### src/rtl/mux_scan_sel.sv
// mux_scan_sel: runtime-selectable registered N:1 multiplexer for the lab board LEDs.
// The channel is stepped by debounced NEXT/PREV keys or by an auto-scan timer; HOLD freezes it.
module mux_scan_sel #(
    parameter int W        = 4,
    parameter int N        = 4,
    parameter int SELW     = 2,
    parameter int DEB_CYC  = 500000,
    parameter int SCAN_DIV = 50000000
) (
    input  logic            CLOCK_50,
    input  logic            RESET_N,
    input  logic [N*W-1:0]  DATA_IN,
    input  logic            KEY_NEXT,
    input  logic            KEY_PREV,
    input  logic            MODE_AUTO,
    input  logic            HOLD,
    output logic [W-1:0]    DATA_OUT,
    output logic [SELW-1:0] SEL,
    output logic            STROBE
);
    localparam int DW = $clog2(DEB_CYC);
    localparam int SW = $clog2(SCAN_DIV);
    localparam logic [DW-1:0]   DEB_LAST  = DW'(DEB_CYC - 1);
    localparam logic [SW-1:0]   SCAN_LAST = SW'(SCAN_DIV - 1);
    localparam logic [SELW-1:0] SEL_LAST  = SELW'(N - 1);

    // Key vectors: bit 0 = NEXT, bit 1 = PREV. Switch vectors: bit 0 = MODE_AUTO, bit 1 = HOLD.
    logic [1:0]    key_s1, key_s2;
    logic [1:0]    sw_s1, sw_s2;
    logic [1:0]    deb, deb_d, press;
    logic [DW-1:0] cnt [2];
    logic [SW-1:0] scnt;

    logic            hold_s, auto_s;
    logic            ev_next, ev_prev, tc;
    logic            step_next, step_prev;
    logic [SELW-1:0] sel_inc, sel_dec;
    logic [W-1:0]    chan;

    always_ff @(posedge CLOCK_50 or negedge RESET_N) begin
        if (!RESET_N) begin
            key_s1 <= 2'b11;
            key_s2 <= 2'b11;
            sw_s1  <= 2'b00;
            sw_s2  <= 2'b00;
        end else begin
            key_s1 <= {KEY_PREV, KEY_NEXT};
            key_s2 <= key_s1;
            sw_s1  <= {HOLD, MODE_AUTO};
            sw_s2  <= sw_s1;
        end
    end

    // A new key level is accepted only after DEB_CYC consecutive differing samples.
    always_ff @(posedge CLOCK_50 or negedge RESET_N) begin
        if (!RESET_N) begin
            deb   <= 2'b11;
            deb_d <= 2'b11;
            press <= 2'b00;
            for (int k = 0; k < 2; k++) cnt[k] <= '0;
        end else begin
            for (int k = 0; k < 2; k++) begin
                if (key_s2[k] != deb[k]) begin
                    if (cnt[k] == DEB_LAST) begin
                        deb[k] <= key_s2[k];
                        cnt[k] <= '0;
                    end else begin
                        cnt[k] <= cnt[k] + DW'(1);
                    end
                end else begin
                    cnt[k] <= '0;
                end
            end
            deb_d <= deb;
            press <= deb_d & ~deb;
        end
    end

    assign hold_s = sw_s2[1];
    assign auto_s = sw_s2[0];

    // Opposite presses in the same cycle cancel; a lone key step absorbs a coincident scan step.
    always_comb begin
        ev_next   = press[0] & ~press[1] & ~hold_s;
        ev_prev   = press[1] & ~press[0] & ~hold_s;
        tc        = auto_s & ~hold_s & (scnt == SCAN_LAST);
        step_next = ev_next | (tc & ~ev_prev);
        step_prev = ev_prev;
        sel_inc   = (SEL == SEL_LAST) ? '0 : SEL + SELW'(1);
        sel_dec   = (SEL == '0) ? SEL_LAST : SEL - SELW'(1);
        chan      = '0;
        for (int i = 0; i < N; i++) begin
            if (SEL == SELW'(i)) chan = DATA_IN[i*W +: W];
        end
    end

    always_ff @(posedge CLOCK_50 or negedge RESET_N) begin
        if (!RESET_N) begin
            SEL      <= '0;
            STROBE   <= 1'b0;
            DATA_OUT <= '0;
            scnt     <= '0;
        end else if (hold_s) begin
            STROBE <= 1'b0;
        end else begin
            DATA_OUT <= chan;
            STROBE   <= step_next | step_prev;
            if (step_next) begin
                SEL <= sel_inc;
            end else if (step_prev) begin
                SEL <= sel_dec;
            end
            if (!auto_s || step_next || step_prev) begin
                scnt <= '0;
            end else begin
                scnt <= scnt + SW'(1);
            end
        end
    end
endmodule

### config.mk
export PLATFORM = asap7
export DESIGN_NAME = mux_scan_sel
export DESIGN_NICKNAME = d
export VERILOG_FILES = /design/src/rtl/mux_scan_sel.sv
export SDC_FILE = /design/constraint.sdc
export NUM_CORES = 1
export LEC_CHECK = 0
export BUFFER_PORTS_ARGS = -buffer_cell BUFx4_ASAP7_75t_R
export CORE_UTILIZATION = 40
export CORNER = BC
export CTS_CLUSTER_SIZE = 10
export DETAILED_ROUTE_END_ITERATION = 8
export PLACE_DENSITY_LB_ADDON = 0.08
export SLEW_MARGIN = 20
export SYNTH_ARGS = -nofsm -noshare
export SYNTH_HDL_FRONTEND = slang
export SYNTH_SLANG_ARGS = --single-unit
### constraint.sdc
# times in ps, capacitances in fF
create_clock -name CLOCK_50 -period 518 [get_ports CLOCK_50]
set_clock_uncertainty 5 [all_clocks]
set_input_delay 103.6 -clock CLOCK_50 [delete_from_list [all_inputs] [get_ports CLOCK_50]]
set_output_delay 103.6 -clock CLOCK_50 [all_outputs]
set_load 5 [all_outputs]
# Word-level counts from Yosys, hierarchy flattened
# Index checks and enable logic that the tools add are counted.
[classes]
n_addsub = 5
eq_ne = 8
muxes = 14
bitwise_logic = 15
reduce_logical = 8
[ops]
columns = ["operator", "n"]
rows = [
  ["19-bit 2-to-1 mux", 4],
  ["19-bit by 1-bit adder with 19-bit output, second input constant", 2],
  ["19-bit equality test, second input constant", 2],
  ["26-bit by 1-bit adder with 26-bit output, second input constant", 1],
  ["26-bit equality test, second input constant", 1],
  ["26-bit 2-to-1 mux", 1],
  ["4-bit 2-to-1 mux", 4],
  ["2-bit 2-to-1 mux", 4],
  ["1-bit bitwise AND", 7],
  ["2-bit AND reduction", 3],
  ["2-bit equality test, second input constant", 2],
  ["1-bit inverter", 4],
  ["2-bit by 1-bit adder with 2-bit output, second input constant", 1],
  ["2-bit bitwise AND", 1],
  ["2-bit by 1-bit equality test with 1-bit output, second input constant", 1],
  ["2-bit zero test", 1],
  ["1-bit logical OR", 2],
  ["1-bit != test", 2],
  ["2-bit inverter", 1],
  ["1-bit OR", 2],
  ["2-bit nonzero test", 1],
  ["2-bit by 1-bit subtractor with 2-bit output, second input constant", 1],
  ["1-bit zero test", 1],
  ["1-bit 2-to-1 mux", 1],
]
[word_totals]
reg_bits = 85
in_bits = 22
output_inout_bits = 7
elab_cells = 64

# Logic depth before layout (Yosys ltp)
# Gate-level depths: netlist (run 1).
[logic_depth]
depth_word = 9
depth_mapped = 7
ltp_nobuf = 5

# Worst setup path before layout (run 1)
# OpenSTA, ideal clock, no wires.
[synth_path]
path_kind = "register to register"
startpoint = "register cnt[0] (netlist bit)"
endpoint = "register cnt[16] (netlist bit)"
setup_ps = 14.6
t_arrival_ps = 229.5
slack_ps = 268.9
stages_incl_launch_ff = 6
n_path_buf = 0
path_cell_list = "DFFASRHQNx1 -> OR5x1 -> OR5x1 -> OR5x1 -> XOR2x2 -> AND2x2"
[synth_between]
elab_chain_cells = 3
[synth_lines]
columns = ["element", "line_no", "rtl"]
rows = [
  ["start: declaration", "31", "logic [DW-1:0] cnt [2];"],
  ["start signal: indexed assignment", "68", "cnt[k] <= cnt[k] + DW'(1);"],
  ["19-bit by 1-bit adder with 19-bit output / 19-bit equality test (equally long branches)", "68, 64", ""],
  ["19-bit 2-to-1 mux *", "64", "if (cnt[k] == DEB_LAST) begin"],
  ["19-bit 2-to-1 mux *", "63", "if (key_s2[k] != deb[k]) begin"],
]
# Every way passes the cells marked *; elsewhere a longest branch is shown, timed or not.
# A chain may end at the register's enable or synchronous reset.

# Final worst setup path (run 1)
[layout_path]
startpoint = "register scnt[13]"
endpoint = "register scnt[9]"
[layout_between]
elab_chain_cells = 7
[layout_lines]
columns = ["element", "line_no", "rtl"]
rows = [
  ["start: declaration", "32", "logic [SW-1:0] scnt;"],
  ["start signal: assignment", "116", "scnt <= scnt + SW'(1);"],
  ["26-bit equality test", "86", "tc = auto_s & ~hold_s & (scnt == SCAN_LAST);"],
  ["1-bit bitwise AND", "86", ""],
  ["1-bit bitwise AND", "87", "step_next = ev_next | (tc & ~ev_prev);"],
  ["1-bit OR", "87", ""],
  ["1-bit logical OR (2 in a row)", "113", "if (!auto_s || step_next || step_prev) begin"],
  ["26-bit 2-to-1 mux", "113", ""],
]
# No other way between the ends.

==> impl_metrics.ini, run 1 <==
[run_status]
status = complete, no violations

[detailed_routing]
wl_per_cell_um = 1.72
drt-total-wl_um = 1010
avgViaCountPerCell = 6.69
wl_m3_um = 498
routed.top_layer = M5
wl_m4_um = 48
ant_nets = 0
drt-pass1-iter-count = 3
wl_m2_um = 411
drc = 0
vias = 3918
drtIter0Drc = 112

[placed_design]
placed_cell_area_um2 = 69.4
gp_congestion = 0.522
place_ws_ps = 203
dp_hpwl_um = 659
dp_cells = 570
io_buffers = 28

[yosys]
synth_top_area_share = 0.528
synth_area_leaders = DFFASRHQNx1, XOR2x2, NAND2x1
synthTopCellsByCount = DFFASRHQNx1, NAND2x1, AND3x1
syn_area_per_cell_um2 = 0.161
ys_warn_count = 1
synth_seq_cells = 85
yosysSeqAreaShare = 0.528
postSynthCellCount = 379
synth_top_cell_by_area = DFFASRHQNx1
ys_types = 24
ys.flop_type = DFFASRHQNx1
synth.most_common_cell = DFFASRHQNx1
async_reset_ff_frac = 1.00
synth_area_um2 = 61.0

[clock_network]
clkSinkCount = 85
clockBufferDepth = 2
path_clk_slew_ps = 19
cts_inserted_buffers = 9
ctsResizeCount = 0
root_buffer = BUFx4
htreeDepth = 3
clk_latency_ps = 48
cts_tree = built
hold_buffers = 0
cts_setup_buffers = 0

[critical_path]
reg2reg_to = scnt[9]
endpoint_kind = flip-flop
reg2reg_from = scnt[13]
endpoint = scnt[9]
cp-startpoint = scnt[13]
criticalPathCategory = reg -> reg
arrival_ps = 356
reg2reg_setup_slack_ps = 199
cp_max_fo = 26
cp.required_ps = 555
rr_worst_depth = 5
startpoint_type = flip-flop

[floorplanning]
row_count = 45
die_x_um = 14.4
fp.dieH_um = 14.4
start_util = 0.408
die_area_um2 = 206
boundaryPins = 29
fp.coreArea_um2 = 150

[grt]
track_usage = 0.0620
gr-total-overflow = 0
grt_pass1_wl_um = 1680
grt_pass1_vias = 3600
grt_max_degree = 86

[sta]
post-route-min-period_ps = 319
slew_headroom = 0.374
holdWs_ps = 25.4
period_share = 0.616
slew_viol_final = 0
setup_violations = 0
fmax_ghz = 3.14
fin_setup_tns_ps = 0
finalHoldViolations = 0
rsz0062_at_grt = false
tightest_slew_ps = 200
fin_ws_ps = 199

[pwr]
power_density_nw_per_um2 = 5410
switchingPower_uw = 112
p_sw_frac = 0.290
p_seq_frac = 0.409
power.share.combinational = 0.101
p_clk_frac = 0.490
power.internal_uw = 275
ir_drop_uv = 1380
cellLeakagePower_uw = 0.0321

[final_layout]
nNetsFinal = 513
areaGrowthSynthToFinish_pct = 17.2
n_antenna_cell = 0
drive_gt1_frac = 0.266
stdcell_area_um2 = 71.5
final_cells = 586

[worst_hold_path]
hp-class = reg -> reg

[run]
maxCapViolCount = 0
-- routing by layer --
layer	GRT usage	up-vias
M7	0	-
M6	0	0
M5	0.0313	0
M4	0.0152	36
M3	0.116	137
M2	0.144	2260
M1	-	1485
-- power groups by stage --
stage	sequential, uW	combinational, uW	clock (uW)
final	158	39.1	190
after CTS	158	39.2	195
after global routing	159	41.4	202
after detailed placement	163	39.2	0
after floorplan	162	26.5	0
after global placement	163	39.0	0
-- state kept, by name (all words and copies together) (netlist names) --
name,flops
cnt,38
STROBE,1
key_s1,2
sw_s2,2
deb_d,2
sw_s1,2
press,2
deb,2
DATA_OUT,4
key_s2,2
scnt,26
SEL,2
-- area by class of cell --
type / count / area, um2
clock inverter: 1 / 0.0729
clock buffer: 15 / 2.10
fill: 737 / 78.0
tap: 90 / 2.62
multi-input combinational: 256 / 26.8
timing repair buffer: 29 / 2.95
tie: 85 / 3.72
inverter: 25 / 1.09
sequential: 85 / 32.2
-- logic make-up after synthesis --
logic type | synth area share
AO/OA/AOI/OAI | 0.106
XOR/XNOR | 0.0736
buffers and inverters | 0.0327
flip-flops | 0.528
other | 0.000717
AND/OR/NAND/NOR | 0.259
-- metrics by stage --
step	total power, uW	utilization
floorplan	188	-
global placement	202	0.464
detailed placement	202	0.464
CTS	392	0.478
global route	402	0.478
finish	387	0.478
-- cell usage in the layout (no fill, tap or decap), types with 9 or more instances in the layout --
master        n
OA21x2       17
AO21x1        9
OR5x1        13
AND3x1       31
TIEHIx1      85
INVx1        25
BUFx4        37
OAI21x1      13
OR3x1        26
AND2x2       15
OR2x2        12
DFFASRHQNx1  85
NAND2x1      34
OR4x1        25
XOR2x2       21
OA211x2      12
-- critical path, stage by stage, from the launching register on --
cell,delay (ps)
DFFASRHQNx1,58
OR5x1,44
OR5x1,39
NOR2x1,15
AOI211x1,92
OA211x2,56
-- how the worst min path moves through the flow --
stage               startpoint   endpoint  slack (ps)  cells after the start
floorplan            key_s1[0]  key_s2[0]          26                      1
global placement     key_s1[0]  key_s2[0]          26                      1
detailed placement   key_s1[0]  key_s2[0]          26                      1
CTS                   sw_s1[0]   sw_s2[0]          26                      1
global route          sw_s1[0]   sw_s2[0]          27                      1
finish                sw_s1[0]   sw_s2[0]          25                      1
Note: power is estimated with default switching activity, not from simulation.
==> inputs of run 2 (changes only) <==
--- a/config.mk
+++ b/config.mk
@@ -5,6 +5,7 @@
 export SDC_FILE = /design/constraint.sdc
 export NUM_CORES = 1
 export LEC_CHECK = 0
+export ABC_AREA = 1
 export BUFFER_PORTS_ARGS = -buffer_cell BUFx4_ASAP7_75t_R
 export CORE_UTILIZATION = 40
 export CORNER = BC
==> constraint.sdc (replaced) <==
# times in ps, capacitances in fF
create_clock -name CLOCK_50 -period 290 [get_ports CLOCK_50]
set_clock_uncertainty 5 [all_clocks]
set_input_delay 58 -clock CLOCK_50 [delete_from_list [all_inputs] [get_ports CLOCK_50]]
set_output_delay 58 -clock CLOCK_50 [all_outputs]
set_load 5 [all_outputs]
==> impl_metrics.ini, run 2 <==
[worst_hold_path]
whs_endpoint = key_s1[1]
hold_depth = 1
hp-class = in -> reg
hp-start = KEY_PREV

[placed_design]
dp_hpwl_um = 825
io_buffers = 28
dp_cells = 693
gp_congestion = 0.542

[grt]
grt_max_degree = 52
grt_pass1_vias = 4103
grt_pass1_wl_um = 1910
gr-total-overflow = 0
track_usage = 0.0641

[floorplanning]
die_x_um = 15.1
fp.dieH_um = 15.1
fp.coreArea_um2 = 169
row_count = 48
boundaryPins = 29
die_area_um2 = 229
start_util = 0.407

[final_layout]
areaGrowthSynthToFinish_pct = 16.1
drive_gt1_frac = 0.170
largestRegisters = cnt: 38 flops, scnt: 26 flops, DATA_OUT: 4 flops
largest_reg_flops = 38
layout_common_cells = DFFASRHQNx1, TIEHIx1, INVx1
nNetsFinal = 630
final_util = 0.472
regMostFlops = cnt
n_antenna_cell = 0
final_cells = 709

[yosys]
synth_seq_cells = 85
synth_top_area_share = 0.468
syn_area_per_cell_um2 = 0.142
postSynthCellCount = 487
ys_types = 29
ys.flop_type = DFFASRHQNx1
ys_warn_count = 1
synth.most_common_cell = DFFASRHQNx1
synth_area_um2 = 68.9
synth_area_leaders = DFFASRHQNx1, NOR2x1, NAND2x1
synthTopCellsByCount = DFFASRHQNx1, INVx1, NOR2x1
yosysSeqAreaShare = 0.468
synth_top_cell_by_area = DFFASRHQNx1
async_reset_ff_frac = 1.00

[clock_network]
clkSinkCount = 85
cts_setup_buffers = 0
hold_buffers = 0
clockBufferDepth = 2
cts_inserted_buffers = 9
root_buffer = BUFx4
path_clk_slew_ps = 21
htreeDepth = 3
cts_tree = built
clk_latency_ps = 49
ctsResizeCount = 0

[critical_path]
cp-startpoint = SEL[1]
cp_max_fo = 12
crit_path_cell_trace = INVx1, BUFx4
cp.required_ps = 227
arrival_ps = 179
reg2reg_from = scnt[21]
startpoint_type = flip-flop
endpoint_kind = output port
reg2reg_setup_slack_ps = 54
cpPeakStageDelay_ps = 70
crit_slowest_cell = DFFASRHQNx1
criticalPathCategory = reg -> out
rr_worst_depth = 9
reg2reg_to = scnt[6]

[detailed_routing]
drtIter0Drc = 100
drc = 0
ant_nets = 0
avgViaCountPerCell = 6.01
wl_per_cell_um = 1.59
drt-pass1-iter-count = 4
vias = 4261
drt-total-wl_um = 1120

[sta]
period_share = 0.835
tightest_slew_ps = 125
holdWs_ps = 5.29
setup_violations = 0
finalHoldViolations = 0
slew_headroom = 0.608
fmax_ghz = 4.13
fin_setup_tns_ps = 0
post-route-min-period_ps = 242
slew_viol_final = 0
rsz0062_at_grt = false

[pwr]
power.internal_uw = 468
cellLeakagePower_uw = 0.0354
power_density_nw_per_um2 = 8600
p_total_uw = 688
p_clk_frac = 0.465
power.share.combinational = 0.123
p_sw_frac = 0.320
switchingPower_uw = 220
p_seq_frac = 0.413
ir_drop_uv = 3020

[run_status]
status = complete, no violations

[run]
maxCapViolCount = 0
run 2: cell count changes after synthesis, sizes merged, moves of 10 or more:
| cell | previous run | this run |
|---|---|---|
| OA21 | 17 | 7 |
| INV | 25 | 82 |
| NAND3 | 0 | 16 |
| OR5 | 13 | 0 |
| OR4 | 25 | 8 |
| AOI21 | 0 | 21 |
| AND3 | 31 | 43 |
| NAND2 | 34 | 53 |
| NOR2 | 7 | 75 |
| AO21 | 9 | 21 |
| OR3 | 26 | 0 |
| OA211 | 12 | 0 |
run 2: worst max-delay path: cells and delay by family, from the launching register on:
family / cells / cell delay, ps
flip-flops: 1 / 70
buffers and inverters: 2 / 57
run 2: power groups by stage:
| stage | clock (uW) | combinational (uW) | sequential, uW |
|---|---|---|---|
| after floorplan | 0 | 57.8 | 292 |
| after global placement | 0 | 84.1 | 292 |
| after detailed placement | 0 | 84.5 | 293 |
| after CTS | 327 | 84.7 | 284 |
| after global routing | 340 | 89.0 | 285 |
| final | 320 | 84.4 | 284 |
run 2: how the worst max path moves through the flow:
stage                          end  cells after the start  slack (ps)
after floorplan           scnt[21]                      9          76
after CTS                   SEL[1]                      2          46
after detailed placement  scnt[21]                      9          57
after global placement    scnt[23]                      9          60
final                       SEL[1]                      2          48
after global routing        SEL[1]                      2          40
run 2: cell type report:
type / count / area [um2]
multi-input combinational: 313 / 32.3
sequential: 85 / 32.2
tie: 85 / 3.72
inverter: 82 / 3.63
timing repair buffer: 32 / 3.27
fill: 905 / 89.4
clock buffer: 13 / 1.74
tap: 96 / 2.80
clock inverter: 3 / 0.292
run 2: cells by family after synthesis:
group	synth area share
AOI/OAI and AO/OA	0.0922
other	0.000635
buffers and inverters	0.0628
DFF	0.468
xor gates and xnor gates	0.0419
and+or+nand+nor	0.335
run 2: per-stage QoR:
stage                     setup WS, ps  area, um2
after detailed placement          57.2       78.0
after floorplan                   75.9       72.6
after global routing              39.6       80.0
after CTS                         45.9       80.0
after global placement            60.4       78.0
final                             47.9       80.0
run 2: per-layer routing:
layer | share of wire | GRT usage | up-vias | wire length (um)
M7 | 0 | 0 | - | 0
M6 | 0 | 0 | 0 | 0
M5 | 0.022 | 0.0220 | 0 | 25
M4 | 0.049 | 0.0147 | 21 | 55
M3 | 0.48 | 0.122 | 128 | 544
M2 | 0.44 | 0.155 | 2410 | 499
M1 | - | - | 1702 | -
==> inputs of run 3 (changes only) <==
==> constraint.sdc (replaced) <==
# times in ps, capacitances in fF
create_clock -name CLOCK_50 -period 200 [get_ports CLOCK_50]
set_clock_uncertainty 5 [all_clocks]
set_input_delay 40 -clock CLOCK_50 [delete_from_list [all_inputs] [get_ports CLOCK_50]]
set_output_delay 40 -clock CLOCK_50 [all_outputs]
set_load 5 [all_outputs]
==> impl_metrics.ini, run 3 (synthesis results as in run 2) <==
[sta]
period_share = 0.994
slew_headroom = 0.713
tightest_slew_ps = 92.0
post-route-min-period_ps = 199
finalHoldViolations = 0
setup_violations = 0
rsz0062_at_grt = true
slew_viol_final = 0
fmax_ghz = 5.03
fin_ws_ps = 1.22
fin_setup_tns_ps = 0

[placed_design]
dp_hpwl_um = 889
gp_congestion = 0.540
place_ws_ps = -2.51
io_buffers = 28
placed_cell_area_um2 = 81.9

[worst_hold_path]
hp-class = in -> reg
hp-start = KEY_NEXT

[detailed_routing]
wl_m3_um = 602
ant_nets = 0
wl_per_cell_um = 1.53
avgViaCountPerCell = 5.88
drc = 0
wl_m2_um = 502
drt-pass1-iter-count = 3
drt-total-wl_um = 1190
wl_m4_um = 49
drtIter0Drc = 108
vias = 4570

[run_status]
status = complete, no violations

[floorplanning]
row_count = 48
fp.dieH_um = 15.1
boundaryPins = 29
die_area_um2 = 229
fp.coreArea_um2 = 169
start_util = 0.407
die_x_um = 15.1

[grt]
track_usage = 0.0683
grt_pass1_wl_um = 2030
grt_pass1_vias = 4466
gr-total-overflow = 0
grt_max_degree = 39

[clock_network]
path_clk_slew_ps = 19
clkSinkCount = 85
clk_latency_ps = 48
clockBufferDepth = 2
root_buffer = BUFx4
htreeDepth = 3
cts_tree = built
cts_inserted_buffers = 9

[final_layout]
stdcell_area_um2 = 86.2
largestRegisters = cnt: 38 flops, scnt: 26 flops, DATA_OUT: 4 flops
n_antenna_cell = 0
areaGrowthSynthToFinish_pct = 25.1
final_util = 0.509
drive_gt1_frac = 0.269
regMostFlops = cnt
largest_reg_flops = 38
nNetsFinal = 699
layout_common_cells = DFFASRHQNx1, TIEHIx1, INVx1

[critical_path]
arrival_ps = 228
startpoint_type = flip-flop
cp-startpoint = scnt[0]
reg2reg_from = scnt[0]
endpoint_kind = flip-flop
criticalPathCategory = reg -> reg
cp_max_fo = 3
cp.required_ps = 230

[run]
maxCapViolCount = 0

[pwr]
cellLeakagePower_uw = 0.0433
ir_drop_uv = 3550
p_total_uw = 966
power_density_nw_per_um2 = 11200
-- run 3: cell types whose count changed in the layout (fill, tap and decap cells not counted), sizes merged --
cell,previous run,this run
BUF,45,113
-- run 3: power by group --
part / leakage [uW] / switching, uW / internal, uW
registers: 0.00875 / 11.8 / 398
logic: 0.0333 / 80.7 / 66.7
clock network: 0.00133 / 220 / 189
-- run 3: path summary, 6_finish.rpt --
path / endpoint / slack, ps / depth (start not counted)
worst max-delay path: scnt[16] / 1 / 8
worst min-delay path: key_s1[0] / 12 / 3
worst min register to register: key_s2[0] / 26 / 1
max in group asynchronous: sw_s2[1] / 113 / 4
worst max register to register: scnt[16] / 1 / 8
min in group asynchronous: DATA_OUT[3] / 13 / 3
-- run 3: through the flow --
step,std cells,hold slack (ps)
2_1_floorplan,571,9.21
3_3_place_gp,735,25.9
3_5_place_dp,735,26.1
4_1_cts,767,2.46
5_1_grt,777,8.60
6_report,777,12.0
-- run 3: worst max-delay path, stage by stage (launching register included) --
cell,delay [ps]
DFFASRHQNx1,50
NOR2x2,18
NAND2x2,16
NOR2x1,16
NAND2x1,16
NOR2x1,17
NAND2x1,15
XOR2x2,23
NOR2x1,8
-- run 3: layer usage --
| metal | global-route usage | vias up | part of all wire |
|---|---|---|---|
| M1 | - | 1838 | - |
| M2 | 0.156 | 2579 | 0.42 |
| M3 | 0.137 | 121 | 0.51 |
| M4 | 0.0149 | 32 | 0.041 |
| M5 | 0.0258 | 0 | 0.031 |
| M6 | 0 | 0 | 0 |
| M7 | 0 | - | 0 |
-- run 3: layout make-up --
type | count | area (um2)
clock buffers | 12 | 1.46
clock inverters | 3 | 0.219
fillers | 902 | 83.1
inverters | 82 | 3.67
multi-input cells | 313 | 32.8
flip-flops and latches | 85 | 32.2
well taps | 96 | 2.80
tie cells | 85 | 3.72
repair buffers | 101 | 9.30
-- run 3: repair_timing --
action	4_1_cts	5_1_grt
pin swaps	2	12
hold endpoints to repair	16	1
resized for setup	2	8
setup buffers	8	9
setup endpoints to repair	28	35
hold buffers	9	1
